$ cat src/rtl/mem_arbiter_pkg.sv
`default_nettype none
// +------------------------------------------------------------------+
// | Package     : mem_arbiter_pkg                                    |
// | Description : Shared types for the unified-memory bus arbiter.   |
// |               Holds the arbiter FSM state encoding.              |
// | Revision    : 1.0  initial release                               |
// +------------------------------------------------------------------+
package mem_arbiter_pkg;

  // Arbiter FSM encoding; values are fixed so the bus state can be
  // decoded directly from waveforms.
  typedef enum logic [1:0] {
    IDLE  = 2'd0,
    BUS_I = 2'd1,
    BUS_D = 2'd2
  } arb_state_t;

endpackage
`default_nettype wire

$ cat src/rtl/mem_arb_ibuf.sv
`default_nettype none
// +------------------------------------------------------------------+
// | Module      : mem_arb_ibuf                                       |
// | Description : One-entry instruction fetch buffer for the memory  |
// |               arbiter. Filled by every completed fetch, looked   |
// |               up combinationally, dropped when a store hits the  |
// |               buffered word.                                     |
// | Ports       : clk, rst_n      clock, async active-low reset      |
// |               lookup_cs/addr  current fetch request              |
// |               fill/_addr/_data completed bus fetch               |
// |               inv/inv_word    completed store, word address      |
// |               hit/hit_data    lookup result                      |
// | Revision    : 1.0  initial release                               |
// +------------------------------------------------------------------+
module mem_arb_ibuf #(
  parameter int ADDR_WIDTH = 32,
  parameter int DATA_WIDTH = 32
) (
  input  logic                  clk,
  input  logic                  rst_n,
  input  logic                  lookup_cs,
  input  logic [ADDR_WIDTH-1:0] lookup_addr,
  input  logic                  fill,
  input  logic [ADDR_WIDTH-1:0] fill_addr,
  input  logic [DATA_WIDTH-1:0] fill_data,
  input  logic                  inv,
  input  logic [ADDR_WIDTH-3:0] inv_word,
  output logic                  hit,
  output logic [DATA_WIDTH-1:0] hit_data
);

  logic                  r_valid;
  logic [ADDR_WIDTH-1:0] r_addr;
  logic [DATA_WIDTH-1:0] r_data;

  // Fill and invalidate come from different bus states, so they are
  // never active in the same cycle.
  always_ff @(posedge clk or negedge rst_n) begin
    if (!rst_n) begin
      r_valid <= 1'b0;
      r_addr  <= '0;
      r_data  <= '0;
    end else if (fill) begin
      r_valid <= 1'b1;
      r_addr  <= fill_addr;
      r_data  <= fill_data;
    end else if (inv && (r_addr[ADDR_WIDTH-1:2] == inv_word)) begin
      r_valid <= 1'b0;
    end
  end

  assign hit      = lookup_cs & r_valid & (lookup_addr == r_addr);
  assign hit_data = r_data;

endmodule
`default_nettype wire

$ cat src/rtl/mem_arbiter.sv
`default_nettype none
// +------------------------------------------------------------------+
// | Module      : mem_arbiter                                        |
// | Description : Shares one single-ported memory bus between the    |
// |               instruction fetch port (rom_*) and the data port   |
// |               (ram_*). Data requests win; both requests of one   |
// |               pipeline freeze are served before the stalls drop. |
// | Ports       : clk, rst_n       clock, async active-low reset     |
// |               rom_*            fetch request / result / stall    |
// |               ram_*            data request / result / stall     |
// |               mem_*            registered shared bus, mem_ack    |
// | Options     : MEM_ARB_IBUF_EN  adds a one-entry fetch buffer     |
// | Revision    : 1.0  initial release                               |
// +------------------------------------------------------------------+
import mem_arbiter_pkg::*;

module mem_arbiter #(
  parameter int ADDR_WIDTH = 32,
  parameter int DATA_WIDTH = 32
) (
  input  logic                  clk,
  input  logic                  rst_n,
  input  logic                  rom_cs,
  input  logic [ADDR_WIDTH-1:0] rom_addr,
  output logic [DATA_WIDTH-1:0] rom_dout,
  output logic                  rom_stall,
  input  logic                  ram_cs,
  input  logic                  ram_we,
  input  logic [ADDR_WIDTH-1:0] ram_addr,
  input  logic [DATA_WIDTH-1:0] ram_din,
  output logic [DATA_WIDTH-1:0] ram_dout,
  output logic                  ram_stall,
  output logic                  mem_cs,
  output logic                  mem_we,
  output logic [ADDR_WIDTH-1:0] mem_addr,
  output logic [DATA_WIDTH-1:0] mem_wdata,
  input  logic [DATA_WIDTH-1:0] mem_rdata,
  input  logic                  mem_ack
);

  arb_state_t            r_state;
  arb_state_t            w_state_nxt;
  logic                  r_rom_done;
  logic                  r_ram_done;
  logic [DATA_WIDTH-1:0] r_rom_dout;
  logic [DATA_WIDTH-1:0] r_ram_dout;
  logic                  r_mem_cs;
  logic                  r_mem_we;
  logic [ADDR_WIDTH-1:0] r_mem_addr;
  logic [DATA_WIDTH-1:0] r_mem_wdata;
  logic                  w_rom_hit;
  logic                  w_advance;
  logic                  w_ack_d;
  logic                  w_ack_i;
  logic                  w_start_d;
  logic                  w_start_i;

  // An ack only counts while a bus access is outstanding; acks seen in
  // IDLE are ignored.
  assign w_ack_d = (r_state == BUS_D) & mem_ack;
  assign w_ack_i = (r_state == BUS_I) & mem_ack;

`ifdef MEM_ARB_IBUF_EN
  logic [DATA_WIDTH-1:0] w_ibuf_data;

  mem_arb_ibuf #(
    .ADDR_WIDTH (ADDR_WIDTH),
    .DATA_WIDTH (DATA_WIDTH)
  ) u_ibuf (
    .clk         (clk),
    .rst_n       (rst_n),
    .lookup_cs   (rom_cs),
    .lookup_addr (rom_addr),
    .fill        (w_ack_i),
    .fill_addr   (r_mem_addr),
    .fill_data   (mem_rdata),
    .inv         (w_ack_d & r_mem_we),
    .inv_word    (r_mem_addr[ADDR_WIDTH-1:2]),
    .hit         (w_rom_hit),
    .hit_data    (w_ibuf_data)
  );

  // A fetch already completed over the bus keeps its own result; the
  // buffer only supplies data for fetches that skipped the bus.
  assign rom_dout = (r_rom_done | ~w_rom_hit) ? r_rom_dout : w_ibuf_data;
`else
  assign w_rom_hit = 1'b0;
  assign rom_dout  = r_rom_dout;
`endif

  assign rom_stall = rom_cs & ~r_rom_done & ~w_rom_hit;
  assign ram_stall = ram_cs & ~r_ram_done;
  assign w_advance = ~rom_stall & ~ram_stall;

  assign ram_dout  = r_ram_dout;
  assign mem_cs    = r_mem_cs;
  assign mem_we    = r_mem_we;
  assign mem_addr  = r_mem_addr;
  assign mem_wdata = r_mem_wdata;

  // Next-state decode. Starting from the stall terms (not the raw done
  // flags) keeps a buffered fetch hit from launching a bus access, and
  // makes the advance cycle a dead cycle automatically.
  always_comb begin
    w_state_nxt = r_state;
    w_start_d   = 1'b0;
    w_start_i   = 1'b0;
    case (r_state)
      IDLE: begin
        if (ram_stall) begin
          w_state_nxt = BUS_D;
          w_start_d   = 1'b1;
        end else if (rom_stall) begin
          w_state_nxt = BUS_I;
          w_start_i   = 1'b1;
        end
      end
      BUS_D, BUS_I: begin
        if (mem_ack) begin
          w_state_nxt = IDLE;
        end
      end
      default: w_state_nxt = IDLE;
    endcase
  end

  always_ff @(posedge clk or negedge rst_n) begin
    if (!rst_n) begin
      r_state <= IDLE;
    end else begin
      r_state <= w_state_nxt;
    end
  end

  always_ff @(posedge clk or negedge rst_n) begin
    if (!rst_n) begin
      r_mem_cs    <= 1'b0;
      r_mem_we    <= 1'b0;
      r_mem_addr  <= '0;
      r_mem_wdata <= '0;
      r_rom_dout  <= '0;
      r_ram_dout  <= '0;
      r_rom_done  <= 1'b0;
      r_ram_done  <= 1'b0;
    end else begin
      // Bus request is launched from the IDLE decision and held until ack.
      if (w_start_d) begin
        r_mem_cs    <= 1'b1;
        r_mem_we    <= ram_we;
        r_mem_addr  <= ram_addr;
        r_mem_wdata <= ram_din;
      end else if (w_start_i) begin
        r_mem_cs    <= 1'b1;
        r_mem_we    <= 1'b0;
        r_mem_addr  <= rom_addr;
      end else if (w_ack_d | w_ack_i) begin
        r_mem_cs    <= 1'b0;
      end

      // A requester that dropped cs (flush) gets its result discarded.
      if (w_ack_d & ram_cs & ~r_mem_we) begin
        r_ram_dout <= mem_rdata;
      end
      if (w_ack_i & rom_cs) begin
        r_rom_dout <= mem_rdata;
      end

      // Clearing on advance has priority so a flushed access can never
      // leave a stale done flag that would let the next request through.
      if (w_advance) begin
        r_rom_done <= 1'b0;
        r_ram_done <= 1'b0;
      end else begin
        if (w_ack_d & ram_cs) begin
          r_ram_done <= 1'b1;
        end
        if (w_ack_i & rom_cs) begin
          r_rom_done <= 1'b1;
        end
      end
    end
  end

endmodule
`default_nettype wire

$ cat config.mk
export PLATFORM = asap7
export DESIGN_NAME = mem_arbiter
export DESIGN_NICKNAME = d
export VERILOG_FILES = /design/src/rtl/mem_arbiter_pkg.sv /design/src/rtl/mem_arb_ibuf.sv /design/src/rtl/mem_arbiter.sv
export SDC_FILE = /design/constraint.sdc
export NUM_CORES = 1
export LEC_CHECK = 0
export BUFFER_PORTS_ARGS = -buffer_cell BUFx3_ASAP7_75t_R
export CAP_MARGIN = 10
export CORE_MARGIN = 3
export CORE_UTILIZATION = 50
export CORNER = BC
export DETAILED_ROUTE_END_ITERATION = 16
export HOLD_SLACK_MARGIN = 2.0
export PLACE_DENSITY_LB_ADDON = 0.1
export SLEW_MARGIN = 20
export SYNTH_ARGS = -nofsm -noshare
export SYNTH_HDL_FRONTEND = slang
export SYNTH_HIERARCHICAL = 1
export SYNTH_MINIMUM_KEEP_SIZE = 0
export SYNTH_SLANG_ARGS = --single-unit
$ cat constraint.sdc
# times in ps, capacitances in fF
create_clock -name clk -period 180 [get_ports clk]
set_input_delay 27 -clock clk [delete_from_list [all_inputs] [get_ports clk]]
set_output_delay 27 -clock clk [all_outputs]
set_load 5 [all_outputs]
$ cat asap7_excerpts/config.mk
# Some lines of asap7/config.mk
# The design's config.mk overrides what is set with ?=.
export DONT_USE_CELLS          = *x1p*_ASAP7* *xp*_ASAP7*
export DONT_USE_CELLS          += SDF* ICG*
export IO_PLACER_H             ?= M4
export IO_PLACER_V             ?= M5
export PLACE_DENSITY ?= 0.60
export MIN_ROUTING_LAYER       ?= M2
export MIN_CLK_ROUTING_LAYER   ?= M4
export MAX_ROUTING_LAYER       ?= M7
$ cat asap7_excerpts/tech.lef
# Some lines of asap7/lef/asap7_tech_1x_201209.lef
LAYER M1
  TYPE ROUTING ;
  DIRECTION VERTICAL ;
  PITCH 0.036 ;
  WIDTH 0.018 ;
END M1
LAYER M2
  TYPE ROUTING ;
  DIRECTION HORIZONTAL ;
  WIDTH 0.018 ;
  PITCH 0.045 0.036 ;
END M2
LAYER M3
  TYPE ROUTING ;
  DIRECTION VERTICAL ;
  PITCH 0.036 ;
  WIDTH 0.018 ;
END M3
LAYER M4
  TYPE ROUTING ;
  DIRECTION HORIZONTAL ;
  PITCH 0.048 ;
  WIDTH 0.024 ;
END M4
LAYER M5
  TYPE ROUTING ;
  DIRECTION VERTICAL ;
  PITCH 0.048 ;
  WIDTH 0.024 ;
END M5
LAYER M6
  TYPE ROUTING ;
  DIRECTION HORIZONTAL ;
  PITCH 0.064 ;
  WIDTH 0.032 ;
END M6
LAYER M7
  TYPE ROUTING ;
  DIRECTION VERTICAL ;
  PITCH 0.064 ;
  WIDTH 0.032 ;
  TYPE ROUTING ;
  DIRECTION VERTICAL ;
END M7
# Some lines of asap7/lef/asap7sc7p5t_28_R_1x_220121a.lef
SITE asap7sc7p5t
  CLASS CORE ;
  SIZE 0.054 BY 0.270 ;
END asap7sc7p5t
$ cat asap7_excerpts/setRC.tcl
# Some lines of asap7/setRC.tcl
# Resistance in kohm and capacitance in fF, per um of wire. Final timing uses extracted values instead.
set_layer_rc -layer M2 -resistance 4.62311E-02 -capacitance 1.84542E-01
set_layer_rc -layer M3 -resistance 3.63251E-02 -capacitance 1.53955E-01
set_layer_rc -layer M4 -resistance 2.03083E-02 -capacitance 1.89434E-01
set_layer_rc -layer M5 -resistance 1.93005E-02 -capacitance 1.71593E-01
set_layer_rc -layer M6 -resistance 1.18619E-02 -capacitance 1.76146E-01
set_layer_rc -layer M7 -resistance 1.25311E-02 -capacitance 1.47030E-01
set_wire_rc -signal -resistance 3.23151E-02 -capacitance 1.73323E-01
set_wire_rc -clock -resistance 5.13971E-02 -capacitance 1.44549E-01
$ cat asap7_excerpts/cells.lib
/* Excerpt of the cell library that the flow read, with its values unchanged. It holds, for a
   selection of cell families, the type with the most total area after synthesis of the first run.
   It also covers part of the worst setup path after layout of the first run. Some of that path's
   arcs have their delay table, with only the index points near the path's slews and loads. The
   other tables are samples, cut to their first index points. Units and nominal conditions, the same
   in each file, are given once. Other cells, attributes and tables are omitted. */
/* asap7/lib/NLDM/asap7sc7p5t_AO_RVT_FF_nldm_211120.lib.gz */
library (asap7sc7p5t_AO_RVT_FF_nldm_211120) {
  delay_model : table_lookup;
  capacitive_load_unit (1,ff);
  leakage_power_unit : "1pW";
  time_unit : "1ps";
  voltage_unit : "1V";
  nom_temperature : 0;
  nom_voltage : 0.77;
  operating_conditions (PVT_0P77V_0C) {
    process : 1;
    temperature : 0;
    voltage : 0.77;
  }
  lu_table_template (delay_template_7x7_x1) {
    variable_1 : input_net_transition;
    variable_2 : total_output_net_capacitance;
  }
  cell (AO21x2_ASAP7_75t_R) {
    area : 0.10206;
    pin (Y) {
      direction : output;
      function : "(A1 * A2) + (B)";
      timing () {
        related_pin : "A2";
        timing_sense : positive_unate;
        timing_type : combinational;
        cell_rise (delay_template_7x7_x1) {
          index_1 ("40, 80");
          index_2 ("1.44, 2.88");
          values ( \
            "22.9414, 25.502", \
            "27.7747, 30.4032" \
          );
        }
      }
    }
    pin (A1) {
      direction : input;
      capacitance : 0.619635;
    }
    pin (A2) {
      direction : input;
      capacitance : 0.635558;
    }
    pin (B) {
      direction : input;
      capacitance : 0.635811;
    }
  }
  cell (AO222x2_ASAP7_75t_R) {
    area : 0.17496;
    leakage_power () {
      value : 140.366;
    }
    pin (Y) {
      direction : output;
      function : "(A1 * A2) + (B1 * B2) + (C1 * C2)";
    }
    pin (A1) {
      direction : input;
      capacitance : 0.612009;
    }
    pin (A2) {
      direction : input;
      capacitance : 0.577875;
    }
    pin (B1) {
      direction : input;
      capacitance : 0.608173;
    }
    pin (B2) {
      direction : input;
      capacitance : 0.561761;
    }
    pin (C1) {
      direction : input;
      capacitance : 0.652363;
    }
    pin (C2) {
      direction : input;
      capacitance : 0.609353;
    }
  }
}
/* asap7/lib/NLDM/asap7sc7p5t_INVBUF_RVT_FF_nldm_220122.lib.gz */
library (asap7sc7p5t_INVBUF_RVT_FF_nldm_211120) {
  lu_table_template (delay_template_7x7_x1) {
    variable_1 : input_net_transition;
    variable_2 : total_output_net_capacitance;
  }
  cell (BUFx3_ASAP7_75t_R) {
    area : 0.08748;
    pin (Y) {
      direction : output;
      function : "A";
      timing () {
        related_pin : "A";
        timing_sense : positive_unate;
        timing_type : combinational;
        cell_rise (delay_template_7x7_x1) {
          index_1 ("10, 20, 40");
          index_2 ("1.44, 2.88, 5.76");
          values ( \
            "13.1278, 14.7776, 17.6644", \
            "15.8255, 17.495, 20.3944", \
            "19.397, 21.1285, 24.0605" \
          );
        }
      }
    }
    pin (A) {
      direction : input;
      capacitance : 0.693513;
    }
  }
  cell (INVx1_ASAP7_75t_R) {
    area : 0.04374;
    leakage_power () {
      value : 32.6162;
    }
    pin (Y) {
      direction : output;
      function : "!A";
    }
    pin (A) {
      direction : input;
      capacitance : 0.683716;
    }
  }
}
/* asap7/lib/NLDM/asap7sc7p5t_SIMPLE_RVT_FF_nldm_211120.lib.gz */
library (asap7sc7p5t_SIMPLE_RVT_FF_nldm_250407) {
  lu_table_template (delay_template_7x7) {
    variable_1 : input_net_transition;
    variable_2 : total_output_net_capacitance;
  }
  power_lut_template (power_template_7x7) {
    variable_1 : input_transition_time;
    variable_2 : total_output_net_capacitance;
  }
  cell (AND4x2_ASAP7_75t_R) {
    area : 0.11664;
    pin (Y) {
      direction : output;
      function : "(A * B * C * D)";
      timing () {
        related_pin : "C";
        timing_sense : positive_unate;
        timing_type : combinational;
        cell_rise (delay_template_7x7) {
          index_1 ("5, 10");
          index_2 ("2.88, 5.76, 11.52");
          values ( \
            "29.2532, 34.5815, 43.5585", \
            "30.035, 35.3594, 44.3391" \
          );
        }
      }
    }
    pin (A) {
      direction : input;
      capacitance : 0.656848;
    }
    pin (B) {
      direction : input;
      capacitance : 0.613642;
    }
    pin (C) {
      direction : input;
      capacitance : 0.611367;
    }
    pin (D) {
      direction : input;
      capacitance : 0.629098;
    }
  }
  cell (AND5x1_ASAP7_75t_R) {
    area : 0.11664;
    cell_leakage_power : 56.8964;
    leakage_power () {
      value : 56.8964;
    }
    pin (Y) {
      direction : output;
      function : "(A * B * C * D * E)";
      internal_power () {
        related_pin : "E";
        rise_power (power_template_7x7) {
          index_1 ("5, 10, 20");
          index_2 ("5.76, 11.52, 23.04");
          values ( \
            "0.373431, 0.375167, 0.365935", \
            "0.367477, 0.368111, 0.361423", \
            "0.36062, 0.363043, 0.35352" \
          );
        }
      }
    }
    pin (A) {
      direction : input;
      capacitance : 0.565781;
    }
    pin (B) {
      direction : input;
      capacitance : 0.521039;
    }
    pin (C) {
      direction : input;
      capacitance : 0.519626;
    }
    pin (D) {
      direction : input;
      capacitance : 0.519304;
    }
    pin (E) {
      direction : input;
      capacitance : 0.560405;
    }
  }
}
/* asap7/lib/NLDM/asap7sc7p5t_SEQ_RVT_FF_nldm_220123.lib */
library (asap7sc7p5t_SEQ_RVT_FF_nldm_220123) {
  lu_table_template (delay_template_7x7) {
    variable_1 : input_net_transition;
    variable_2 : total_output_net_capacitance;
  }
  power_lut_template (passive_power_template_7x1) {
    variable_1 : input_transition_time;
  }
  cell (DFFASRHQNx1_ASAP7_75t_R) {
    area : 0.37908;
    leakage_power () {
      value : 190.671;
    }
    pin (QN) {
      direction : output;
      function : "IQN";
      timing () {
        related_pin : "CLK";
        timing_sense : non_unate;
        timing_type : rising_edge;
        cell_rise (delay_template_7x7) {
          index_1 ("5, 10");
          index_2 ("1.44, 2.88, 5.76");
          values ( \
            "40.4758, 46.3054, 55.9834", \
            "42.001, 47.8334, 57.5094" \
          );
        }
      }
    }
    pin (CLK) {
      direction : input;
      capacitance : 0.503152;
      internal_power () {
        when : "(!D * !RESETN * !SETN * !QN)";
        rise_power (passive_power_template_7x1) {
          index_1 ("5, 10");
          values ( \
            "0.3345, 0.32966" \
          );
        }
      }
    }
    pin (D) {
      direction : input;
      capacitance : 0.623429;
    }
    pin (RESETN) {
      direction : input;
      capacitance : 0.802909;
    }
    pin (SETN) {
      direction : input;
      capacitance : 1.16446;
    }
    ff (IQN,IQNN) {
      clear : "!SETN";
      clocked_on : "CLK";
      next_state : "!D";
      preset : "!RESETN";
    }
  }
}
Yosys cells after proc, flatten, opt, wreduce, memory -nomap -nowiden
Cells that the tools add are included.
{"block": "totals", "mem_bits_ro": 0, "elab_cells": 54, "reg_bits": 134, "mem_bits_rw": 0, "latchBits": 0, "mem_count": 0, "in_bits": 134}
{"block": "classes", "mul": 0, "n_shift": 0, "n_mux": 20, "magnitude_cmp": 0, "n_eq_ne": 4, "add_sub_neg": 0, "div_mod_pow": 0, "bitwise": 14, "n_reduce_logical": 7}
{"cell": "32-bit two-way mux", "n": 2}
{"cell": "1-bit two-way mux", "n": 14}
{"cell": "1-bit AND", "n": 8}
{"cell": "2-bit two-way mux", "n": 3}
{"cell": "2-bit nonzero test", "n": 3}
{"cell": "1-bit inverter", "n": 5}
{"cell": "2-bit one-hot mux with 2 select lines", "n": 1}
{"cell": "3-bit != test, second input constant", "n": 1}
{"cell": "3-bit nonzero test", "n": 1}
{"cell": "2-bit by 1-bit == test with 1-bit output, second input constant", "n": 1}
{"cell": "2-bit == test, second input constant", "n": 1}
{"cell": "2-bit logical NOT", "n": 1}
{"cell": "2-bit != test, second input constant", "n": 1}
{"cell": "2-bit AND reduction", "n": 1}
{"cell": "2-bit OR reduction", "n": 1}
{"cell": "1-bit bitwise OR", "n": 1}

Logic depth before layout (Yosys ltp)
Gate-level depths: netlist of the first run.
{"block": "logic_depth", "word_depth": 7, "depth_mapped": 6}

Worst setup path before layout of the first run
Ideal clock, no wire load.
{"block": "synth_timing", "kind": "flip-flop to flip-flop", "start": "reg r_state[0]", "end": "reg r_mem_wdata[11] (netlist: mem_wdata[11])", "arrival_ps": 143.1, "setup_time_ps": 14.6, "setup_slack_ps": 22.3, "path_stages_with_launch": 7, "required_time_ps": 165.4, "path_cell_list": "DFFASRHQNx1 BUFx6f AND4x1 BUFx6f BUFx12f BUFx12f AO21x2"}
{"block": "synth_between", "elab_chain_len": 2}
{"item": "start: declaration", "line": "mem_arbiter.sv:41", "rtl": "arb_state_t r_state;"}
{"item": "start signal: assignment", "line": "mem_arbiter.sv:131", "rtl": "r_state <= w_state_nxt;"}
{"item": "2-bit logical NOT", "line": "mem_arbiter.sv:108", "rtl": "case (r_state)"}
{"item": "1-bit two-way mux", "line": "mem_arbiter.sv:108"}
{"item": "end signal: assignment", "line": "mem_arbiter.sv:151", "rtl": "r_mem_wdata <= ram_din;"}
{"item": "end: declaration", "line": "mem_arbiter.sv:50", "rtl": "logic [DATA_WIDTH-1:0] r_mem_wdata;"}
Every way passes these cells.
A chain may end at the register's enable or synchronous reset.

Worst setup path in the final report of the first run
{"block": "layout_timing", "start": "reg r_ram_done", "end": "reg r_mem_wdata[22] (netlist: mem_wdata[22])"}
{"block": "layout_between", "elab_chain_len": 4}
{"item": "start: declaration", "line": "mem_arbiter.sv:44", "rtl": "logic r_ram_done;"}
{"item": "start signal: assignment", "line": "mem_arbiter.sv:144", "rtl": "r_ram_done <= 1'b0;"}
{"item": "start signal: assignment", "line": "mem_arbiter.sv:172", "rtl": "r_ram_done <= 1'b0;"}
{"item": "start signal: assignment", "line": "mem_arbiter.sv:175", "rtl": "r_ram_done <= 1'b1;"}
{"item": "1-bit inverter", "line": "mem_arbiter.sv:92", "rtl": "assign ram_stall = ram_cs & ~r_ram_done;"}
{"item": "1-bit AND", "line": "mem_arbiter.sv:92"}
{"item": "1-bit two-way mux", "line": "mem_arbiter.sv:110", "rtl": "if (ram_stall) begin"}
{"item": "1-bit two-way mux", "line": "mem_arbiter.sv:108"}
Every way passes these cells.

Cells and area after synthesis of the first run, for the excerpt's cell types
{"cell_type": "DFFASRHQNx1", "n": 134, "area_um2": 50.797}
{"cell_type": "AND5x1", "n": 64, "area_um2": 7.465}
{"cell_type": "INVx1", "n": 135, "area_um2": 5.905}
{"cell_type": "AO222x2", "n": 32, "area_um2": 5.599}
{"cell_type": "AO21x2", "n": 51, "area_um2": 5.205}
{"cell_type": "BUFx3", "n": 8, "area_um2": 0.700}
{"cell_type": "AND4x2", "n": 1, "area_um2": 0.117}
{"cell_type": "other types (20)", "n": 142, "area_um2": 13.501}
{"cell_type": "all cells", "n": 567, "area_um2": 89.288}

Cell delays on the worst setup path of the routed design of the first run
Extracted parasitics: loads include the wires, and delays are computed at the effective capacitance, not at the whole load.
{"block": "layout_path_start", "kind": "flip-flop to flip-flop", "launch_clock_arrival_ps": 60.8}
{"cell_type": "DFFASRHQNx1", "pins": "CLK to QN", "edge_in_out": "rise to rise", "wire_delay_in_ps": 0.0, "input_slew_ps": 9.9, "load_fF": 1.94, "cell_delay_ps": 43.9, "out_arrival_ps": 104.7}
{"cell_type": "BUFx3", "pins": "A to Y", "edge_in_out": "rise to rise", "wire_delay_in_ps": 0.1, "input_slew_ps": 21.8, "load_fF": 2.52, "cell_delay_ps": 17.3, "out_arrival_ps": 122.1}
{"cell_type": "AND4x2", "pins": "C to Y", "edge_in_out": "rise to rise", "wire_delay_in_ps": 0.4, "input_slew_ps": 9.0, "load_fF": 7.71, "cell_delay_ps": 37.9, "out_arrival_ps": 160.3}
{"cell_type": "BUFx12f", "pins": "A to Y", "edge_in_out": "rise to rise", "wire_delay_in_ps": 0.9, "input_slew_ps": 32.2, "load_fF": 36.41, "cell_delay_ps": 19.9, "out_arrival_ps": 181.1}
{"cell_type": "AO21x2", "pins": "A2 to Y", "edge_in_out": "rise to rise", "wire_delay_in_ps": 16.6, "input_slew_ps": 57.3, "load_fF": 0.86, "cell_delay_ps": 24.0, "out_arrival_ps": 221.7}
{"cell_type": "BUFx2", "pins": "A to Y", "edge_in_out": "rise to rise", "wire_delay_in_ps": 0.1, "input_slew_ps": 8.1, "load_fF": 0.82, "cell_delay_ps": 12.8, "out_arrival_ps": 234.6}
{"block": "layout_capture", "arrival_ps": 234.7, "required_time_ps": 227.6, "setup_slack_ps": -7.0}

==> reports/metrics.yaml, run 1 <==
status: "finished with violations"
violations: "setup timing"
fp.dieArea_um2: 375
maxSlewViolCount: 0
synth_xor_area_frac: 0.00180
clkPwrFrac: 0.163
synth_compound_area_frac: 0.171
p_int_mw: 4.51
initial_core_util: 0.517
timing.rr.start: "r_ram_done"
min_path_cells: 4
finalSetupTns_ps: -24.6
yosys_warnings: 32
peakVddDrop_uv: 14700
setup_slack_ps: -7.02
power_frac_comb: 0.549
grt-ovfl-total: 0
grt_first_pass_wirelength_um: 4720
max_slew_margin: 0.658
max_freq_ghz: 5.35
cts.reportedPaths.clkPinSlew_ps: 11
min_period_ps: 187
grt_max_degree: 67
num_rows: 48
grt_pass1_vias: 8269
tritoncts: "built"
critPathKind: "reg -> reg"
synth_area_leaders: "DFFASRHQNx1, AND5x1, INVx1"
critPathRequiredTime_ps: 228
synth-seq-area-share: 0.569
r2r-end: "mem_wdata[22]"
hold_path.class: "in -> reg"
place_hpwl_um: 2260
synth-async-reset-ratio: 1.00
drtPass1Iterations: 4
dieHeight_um: 19.4
post-synth-top-area-fraction: 0.569
clockBufferDepth: 2
wl_um: 3480
ys_seq_elements: 134
cp-start-kind: "flop"
post_drt_wl_per_cell_um: 2.59
ys_types: 27
diodes: 0
worst_slew_pin_slew_ps: 110
leakage_nw: 71.4
synth_comb_area_leader: "compound AO/OA/AOI/OAI gates"
finalHoldViolations: 0
setup_violations: 8
synthSimpleGateAreaFrac: 0.131
hold_end: "mem_addr[20]"
final_nets: 1369
powerDensity_nw_per_um2: 51300
cts_made_buffers: 17
place_congestion: 0.564
reg2reg_depth: 5
worstHoldStart: "ram_addr[20]"
insertion_delay_ps: 61
cp_data_arrival_time_ps: 235
max_cap_violations: 0
cp_max_fo: 39
power_switching_mw: 2.94
viasPerCell: 6.82
drt_iter0_drc: 257
netSwitchingFraction: 0.395
yosys.area_share.adder: 0
die_w_um: 19.4
htreeDepth: 4
numPortBuffers: 265
synth_common_cells: "INVx1, DFFASRHQNx1, AND5x1"
synth.avg_cell_area_um2: 0.157
fin_crit_sh: 1.04
grt_usage: 0.102
syn_inst: 567
fin_util: 0.842
area_growth_pct: 62.9
grt_setup_unrepaired: "true"
synth_area_um2: 89.3
ios: 266
cts_root_buffer: "BUFx4"
vias: 9149
p_seq_frac: 0.288
cts_num_sinks: 134
crit_path_end_kind: "flop"
final_layout_size_suffix_gt1_frac: 0.555
ant_nets: 0
yosysTopAreaCell: "DFFASRHQNx1"
synth_most_common_cell: "INVx1"
synth_flop_cell: "DFFASRHQNx1"
coreArea_um2: 173
finClkSkew_ps: 2.71
r2r_slack_ps: -7
drc_errors: 0
-- worst max-delay path, cell delays in order (launching register included) --
cell and delay [ps]:
DFFASRHQNx1 44, BUFx3 17, AND4x2 38, BUFx12f 20, AO21x2 24, BUFx2 13
-- routing by layer --
layer | vias up | wire, µm | GRT usage
M1 | 3158 | - | -
M2 | 4851 | 921 | 0.180
M3 | 933 | 1650 | 0.206
M4 | 207 | 580 | 0.0671
M5 | 0 | 320 | 0.0515
M6 | 0 | 0 | 0
M7 | - | 0 | 0
-- metrics by stage --
step	cells	setup WS [ps]	cell area (µm²)	total power, mW	hold slack, ps
floorplan	700	22.3	95.1	4.73	10.1
global placement	1037	12.5	119	5.86	35.7
detailed placement	1037	12.0	119	5.90	36.3
CTS	1285	0.760	140	7.28	-18.7
global route	1341	-6.52	145	7.64	1.30
finish	1341	-7.02	145	7.46	3.70
-- registers in the layout, indices dropped and copies added (netlist names) --
signal,count
r_rom_done,1
mem_wdata,32
mem_addr,32
mem_we,1
mem_cs,1
r_state,2
rom_dout,32
r_ram_done,1
ram_dout,32
-- cells by family after synthesis --
kind of cell	after synthesis
AOI/OAI and AO/OA	133
buffers and inverters	188
other	1
and+or+nand+nor	110
DFF	134
xor gates and xnor gates	1
-- timing repair --
item,4_1_cts,5_1_grt
pin swaps,2,5
endpoints found under the hold margin,160,36
endpoints found under the setup margin,2,20
resized for setup,1,8
setup buffers,4,4
gates cloned,0,3
hold buffers,216,49
-- placed cells by master, fill, tap and decap left out, drive strengths merged --
master	Yosys	routed
BUF	50	594
INV	138	139
DFFASRHQN	134	134
TIEHI	1	134
AO21	99	99
AND5	64	64
AO222	32	32
NOR2	32	32
NAND2	4	4
AND4	3	3
AND3	2	2
OR2	2	2
OR5	1	1
AND2	1	1
OR4	1	1
AOI22	1	1
XOR2	1	1
AO22	1	1
-- final cells by class --
| type | count | area, µm² |
|---|---|---|
| Fill cell | 659 | 27.4 |
| Inverter | 138 | 6.14 |
| Sequential cell | 134 | 50.8 |
| Clock buffer | 28 | 5.21 |
| Tie cell | 134 | 5.86 |
| Tap cell | 96 | 2.80 |
| Clock inverter | 1 | 0.0729 |
| Timing Repair Buffer | 566 | 47.4 |
| Multi-Input combinational cell | 244 | 27.2 |
-- worst max-delay path by stage --
stage,startpoint,end,slack [ps],depth (start not counted)
floorplan,r_state[0],mem_wdata[11],22,6
global placement,r_state[0],mem_addr[25],12,4
detailed placement,r_state[0],mem_addr[26],12,4
CTS,r_rom_done,rom_stall,0.8,3
global route,r_state[0],mem_wdata[18],-7,6
finish,r_ram_done,mem_wdata[22],-7,5
-- power groups by stage --
| stage | logic [mW] | clock network (mW) | registers, mW |
|---|---|---|---|
| after floorplan | 2.61 | 0 | 2.12 |
| after global placement | 3.71 | 0 | 2.14 |
| after detailed placement | 3.75 | 0 | 2.15 |
| after CTS | 3.93 | 1.21 | 2.13 |
| after global routing | 4.22 | 1.25 | 2.17 |
| final | 4.09 | 1.22 | 2.15 |
(Power assumes the default switching activity.)
==> run 2, diff against run 1 <==
--- a/config.mk
+++ b/config.mk
@@ -7,8 +7,8 @@
 export LEC_CHECK = 0
 export BUFFER_PORTS_ARGS = -buffer_cell BUFx3_ASAP7_75t_R
 export CAP_MARGIN = 10
-export CORE_MARGIN = 3
-export CORE_UTILIZATION = 50
+export CORE_MARGIN = 1.2
+export CORE_UTILIZATION = 32
 export CORNER = BC
 export DETAILED_ROUTE_END_ITERATION = 16
 export HOLD_SLACK_MARGIN = 2.0
==> reports/metrics.yaml, run 2 (synthesis gave the netlist of run 1 again) <==
post_drt_wl_per_cell_um: 2.00  # -23%
grt_max_degree: 41  # -39%
drtPass1Iterations: 4  # unchanged
cp_cell_sequence: "BUFx3 > AND4x2 > BUFx12f > AO21x2 > BUFx2"
numPortBuffers: 265  # unchanged
cp_max_fo: 37  # -5.1%
critPathMaxStageDelay_ps: 45  # about the same
dieHeight_um: 19.1  # -1.3%
grt_setup_unrepaired: "true"
seq_area_um2: 50.8  # unchanged
wl_um: 2850  # -18%
maxSlewViolCount: 0  # unchanged
worst_slew_pin_slew_ps: 83.6  # -25.9 ps
ant_nets: 0  # unchanged
vias: 8676  # -5.2%
max_cap_violations: 0  # unchanged
dp_cells: 1071  # +3.3%
layout_common_cells: "BUFx2, BUFx3, INVx1"
diodes: 0  # unchanged
clockBufferDepth: 2  # unchanged
setup_violations: 0  # -8
finalHoldViolations: 0  # unchanged
max_freq_ghz: 5.58  # +4.3%
powerDensity_nw_per_um2: 48900  # -4.7%
drc_errors: 0  # unchanged
finClkSkew_ps: 3.81  # +1.10 ps
peakVddDrop_uv: 19700  # +34%
drt_iter0_drc: 186  # -28%
min_period_ps: 179  # -7.73 ps
grt_pass1_vias: 7823  # -5.4%
crit_path_end_kind: "flop"
ios: 266  # unchanged
multi_input_area_um2: 27.1  # -0.43%
leakage_nw: 72.7  # +1.7%
grt_first_pass_wirelength_um: 4090  # -13%
cts_root_buffer: "BUFx4"
critPathKind: "reg -> reg"
place_congestion: 0.534  # -5.3%
cts_num_sinks: 134  # unchanged
fp.dieArea_um2: 365  # -2.7%
place_hpwl_um: 1870  # -17%
num_rows: 61  # +27%
setup_slack_ps: 0.704  # +7.73 ps
final_layout_size_suffix_gt1_frac: 0.573  # +0.0183
die_w_um: 19.1  # -1.3%
preCtsSetupSlack_ps: 12.7  # +0.698 ps
max_slew_margin: 0.739  # +0.0810
critPathRequiredTime_ps: 226  # about the same
fillers: 1415  # +110%
cp_data_arrival_time_ps: 226  # -9 ps
fin_crit_sh: 0.996  # -0.0429
cp-start-kind: "flop"
cts_made_buffers: 17  # unchanged
coreArea_um2: 274  # +58%
tritoncts: "built"
initial_core_util: 0.326  # -0.191
status: "complete, no violations"
grt-ovfl-total: 0  # unchanged
slowest_stage: "DFFASRHQNx1"
viasPerCell: 6.09  # -11%
cts.reportedPaths.clkPinSlew_ps: 14  # +3 ps
insertion_delay_ps: 62  # about the same
stdcell_count: 1425  # +6.3%
htreeDepth: 4  # unchanged
area_growth_pct: 67.4
grt_usage: 0.0882  # -0.0142
final_nets: 1424  # +4.0%
mostFrequentLayoutCell: "BUFx2"
hold_path.class: "in -> reg"
[run 2: worst paths after layout]
kind	from	to	slack, ps	cells past startpoint
max in group asynchronous	rst_n	mem_we	137	4
setup / recovery	r_ram_done	mem_wdata[26]	0.7	5
min in group asynchronous	rst_n	rom_dout[30]	6	4
setup reg to reg	r_ram_done	mem_wdata[26]	0.7	5
hold reg to reg	mem_cs	mem_cs	47	2
hold / removal	mem_rdata[19]	rom_dout[19]	4	4
[run 2: layout make-up]
class                      instances  area share
timing repair buffer             621       0.339
clock buffer                      20      0.0257
tie                              134      0.0392
sequential                       134       0.340
tap                              122      0.0238
inverter                         138      0.0411
clock inverter                    12      0.0101
multi-input combinational        244       0.181
[run 2: metal layers]
layer | vias to the layer above | share of wire | global-route usage | wire length (µm)
M1 | 3271 | - | - | -
M2 | 4650 | 0.36 | 0.189 | 1040
M3 | 602 | 0.47 | 0.168 | 1340
M4 | 153 | 0.11 | 0.0435 | 315
M5 | 0 | 0.056 | 0.0360 | 159
M6 | 0 | 0 | 0 | 0
M7 | - | 0 | 0 | 0
[run 2: what timing repair did]
item,in CTS,in global routing
cloned,0,1
gates resized for setup,2,5
pin swaps,2,2
setup endpoints to repair,2,21
hold buffers,223,91
setup buffers,4,3
hold endpoints to repair,154,43
[run 2: power breakdown]
part           switching [mW]  internal, mW
Sequential              0.234          1.89
Combinational            2.17          1.86
Clock                   0.518         0.636
Total                    2.92          4.39
[run 2: worst max-delay path, delay by kind of cell (launching register included)]
family,cells,cell delay (ps)
buf+inv,3,49
simple gates,1,34
compound gates,1,22
flops,1,45
[run 2: per-stage QoR]
step                total power, mW  hold slack [ps]  TNS [ps]  instance area, µm²   util
finish                         7.30             3.53         0                 149  0.546
global route                   7.55             1.53     -26.6                 149  0.546
CTS                            7.26            -21.3         0                 142  0.519
floorplan                      4.73             10.1         0                95.1      -
detailed placement             5.85             32.7         0                 120  0.439
global placement               5.84             33.0         0                 120  0.439
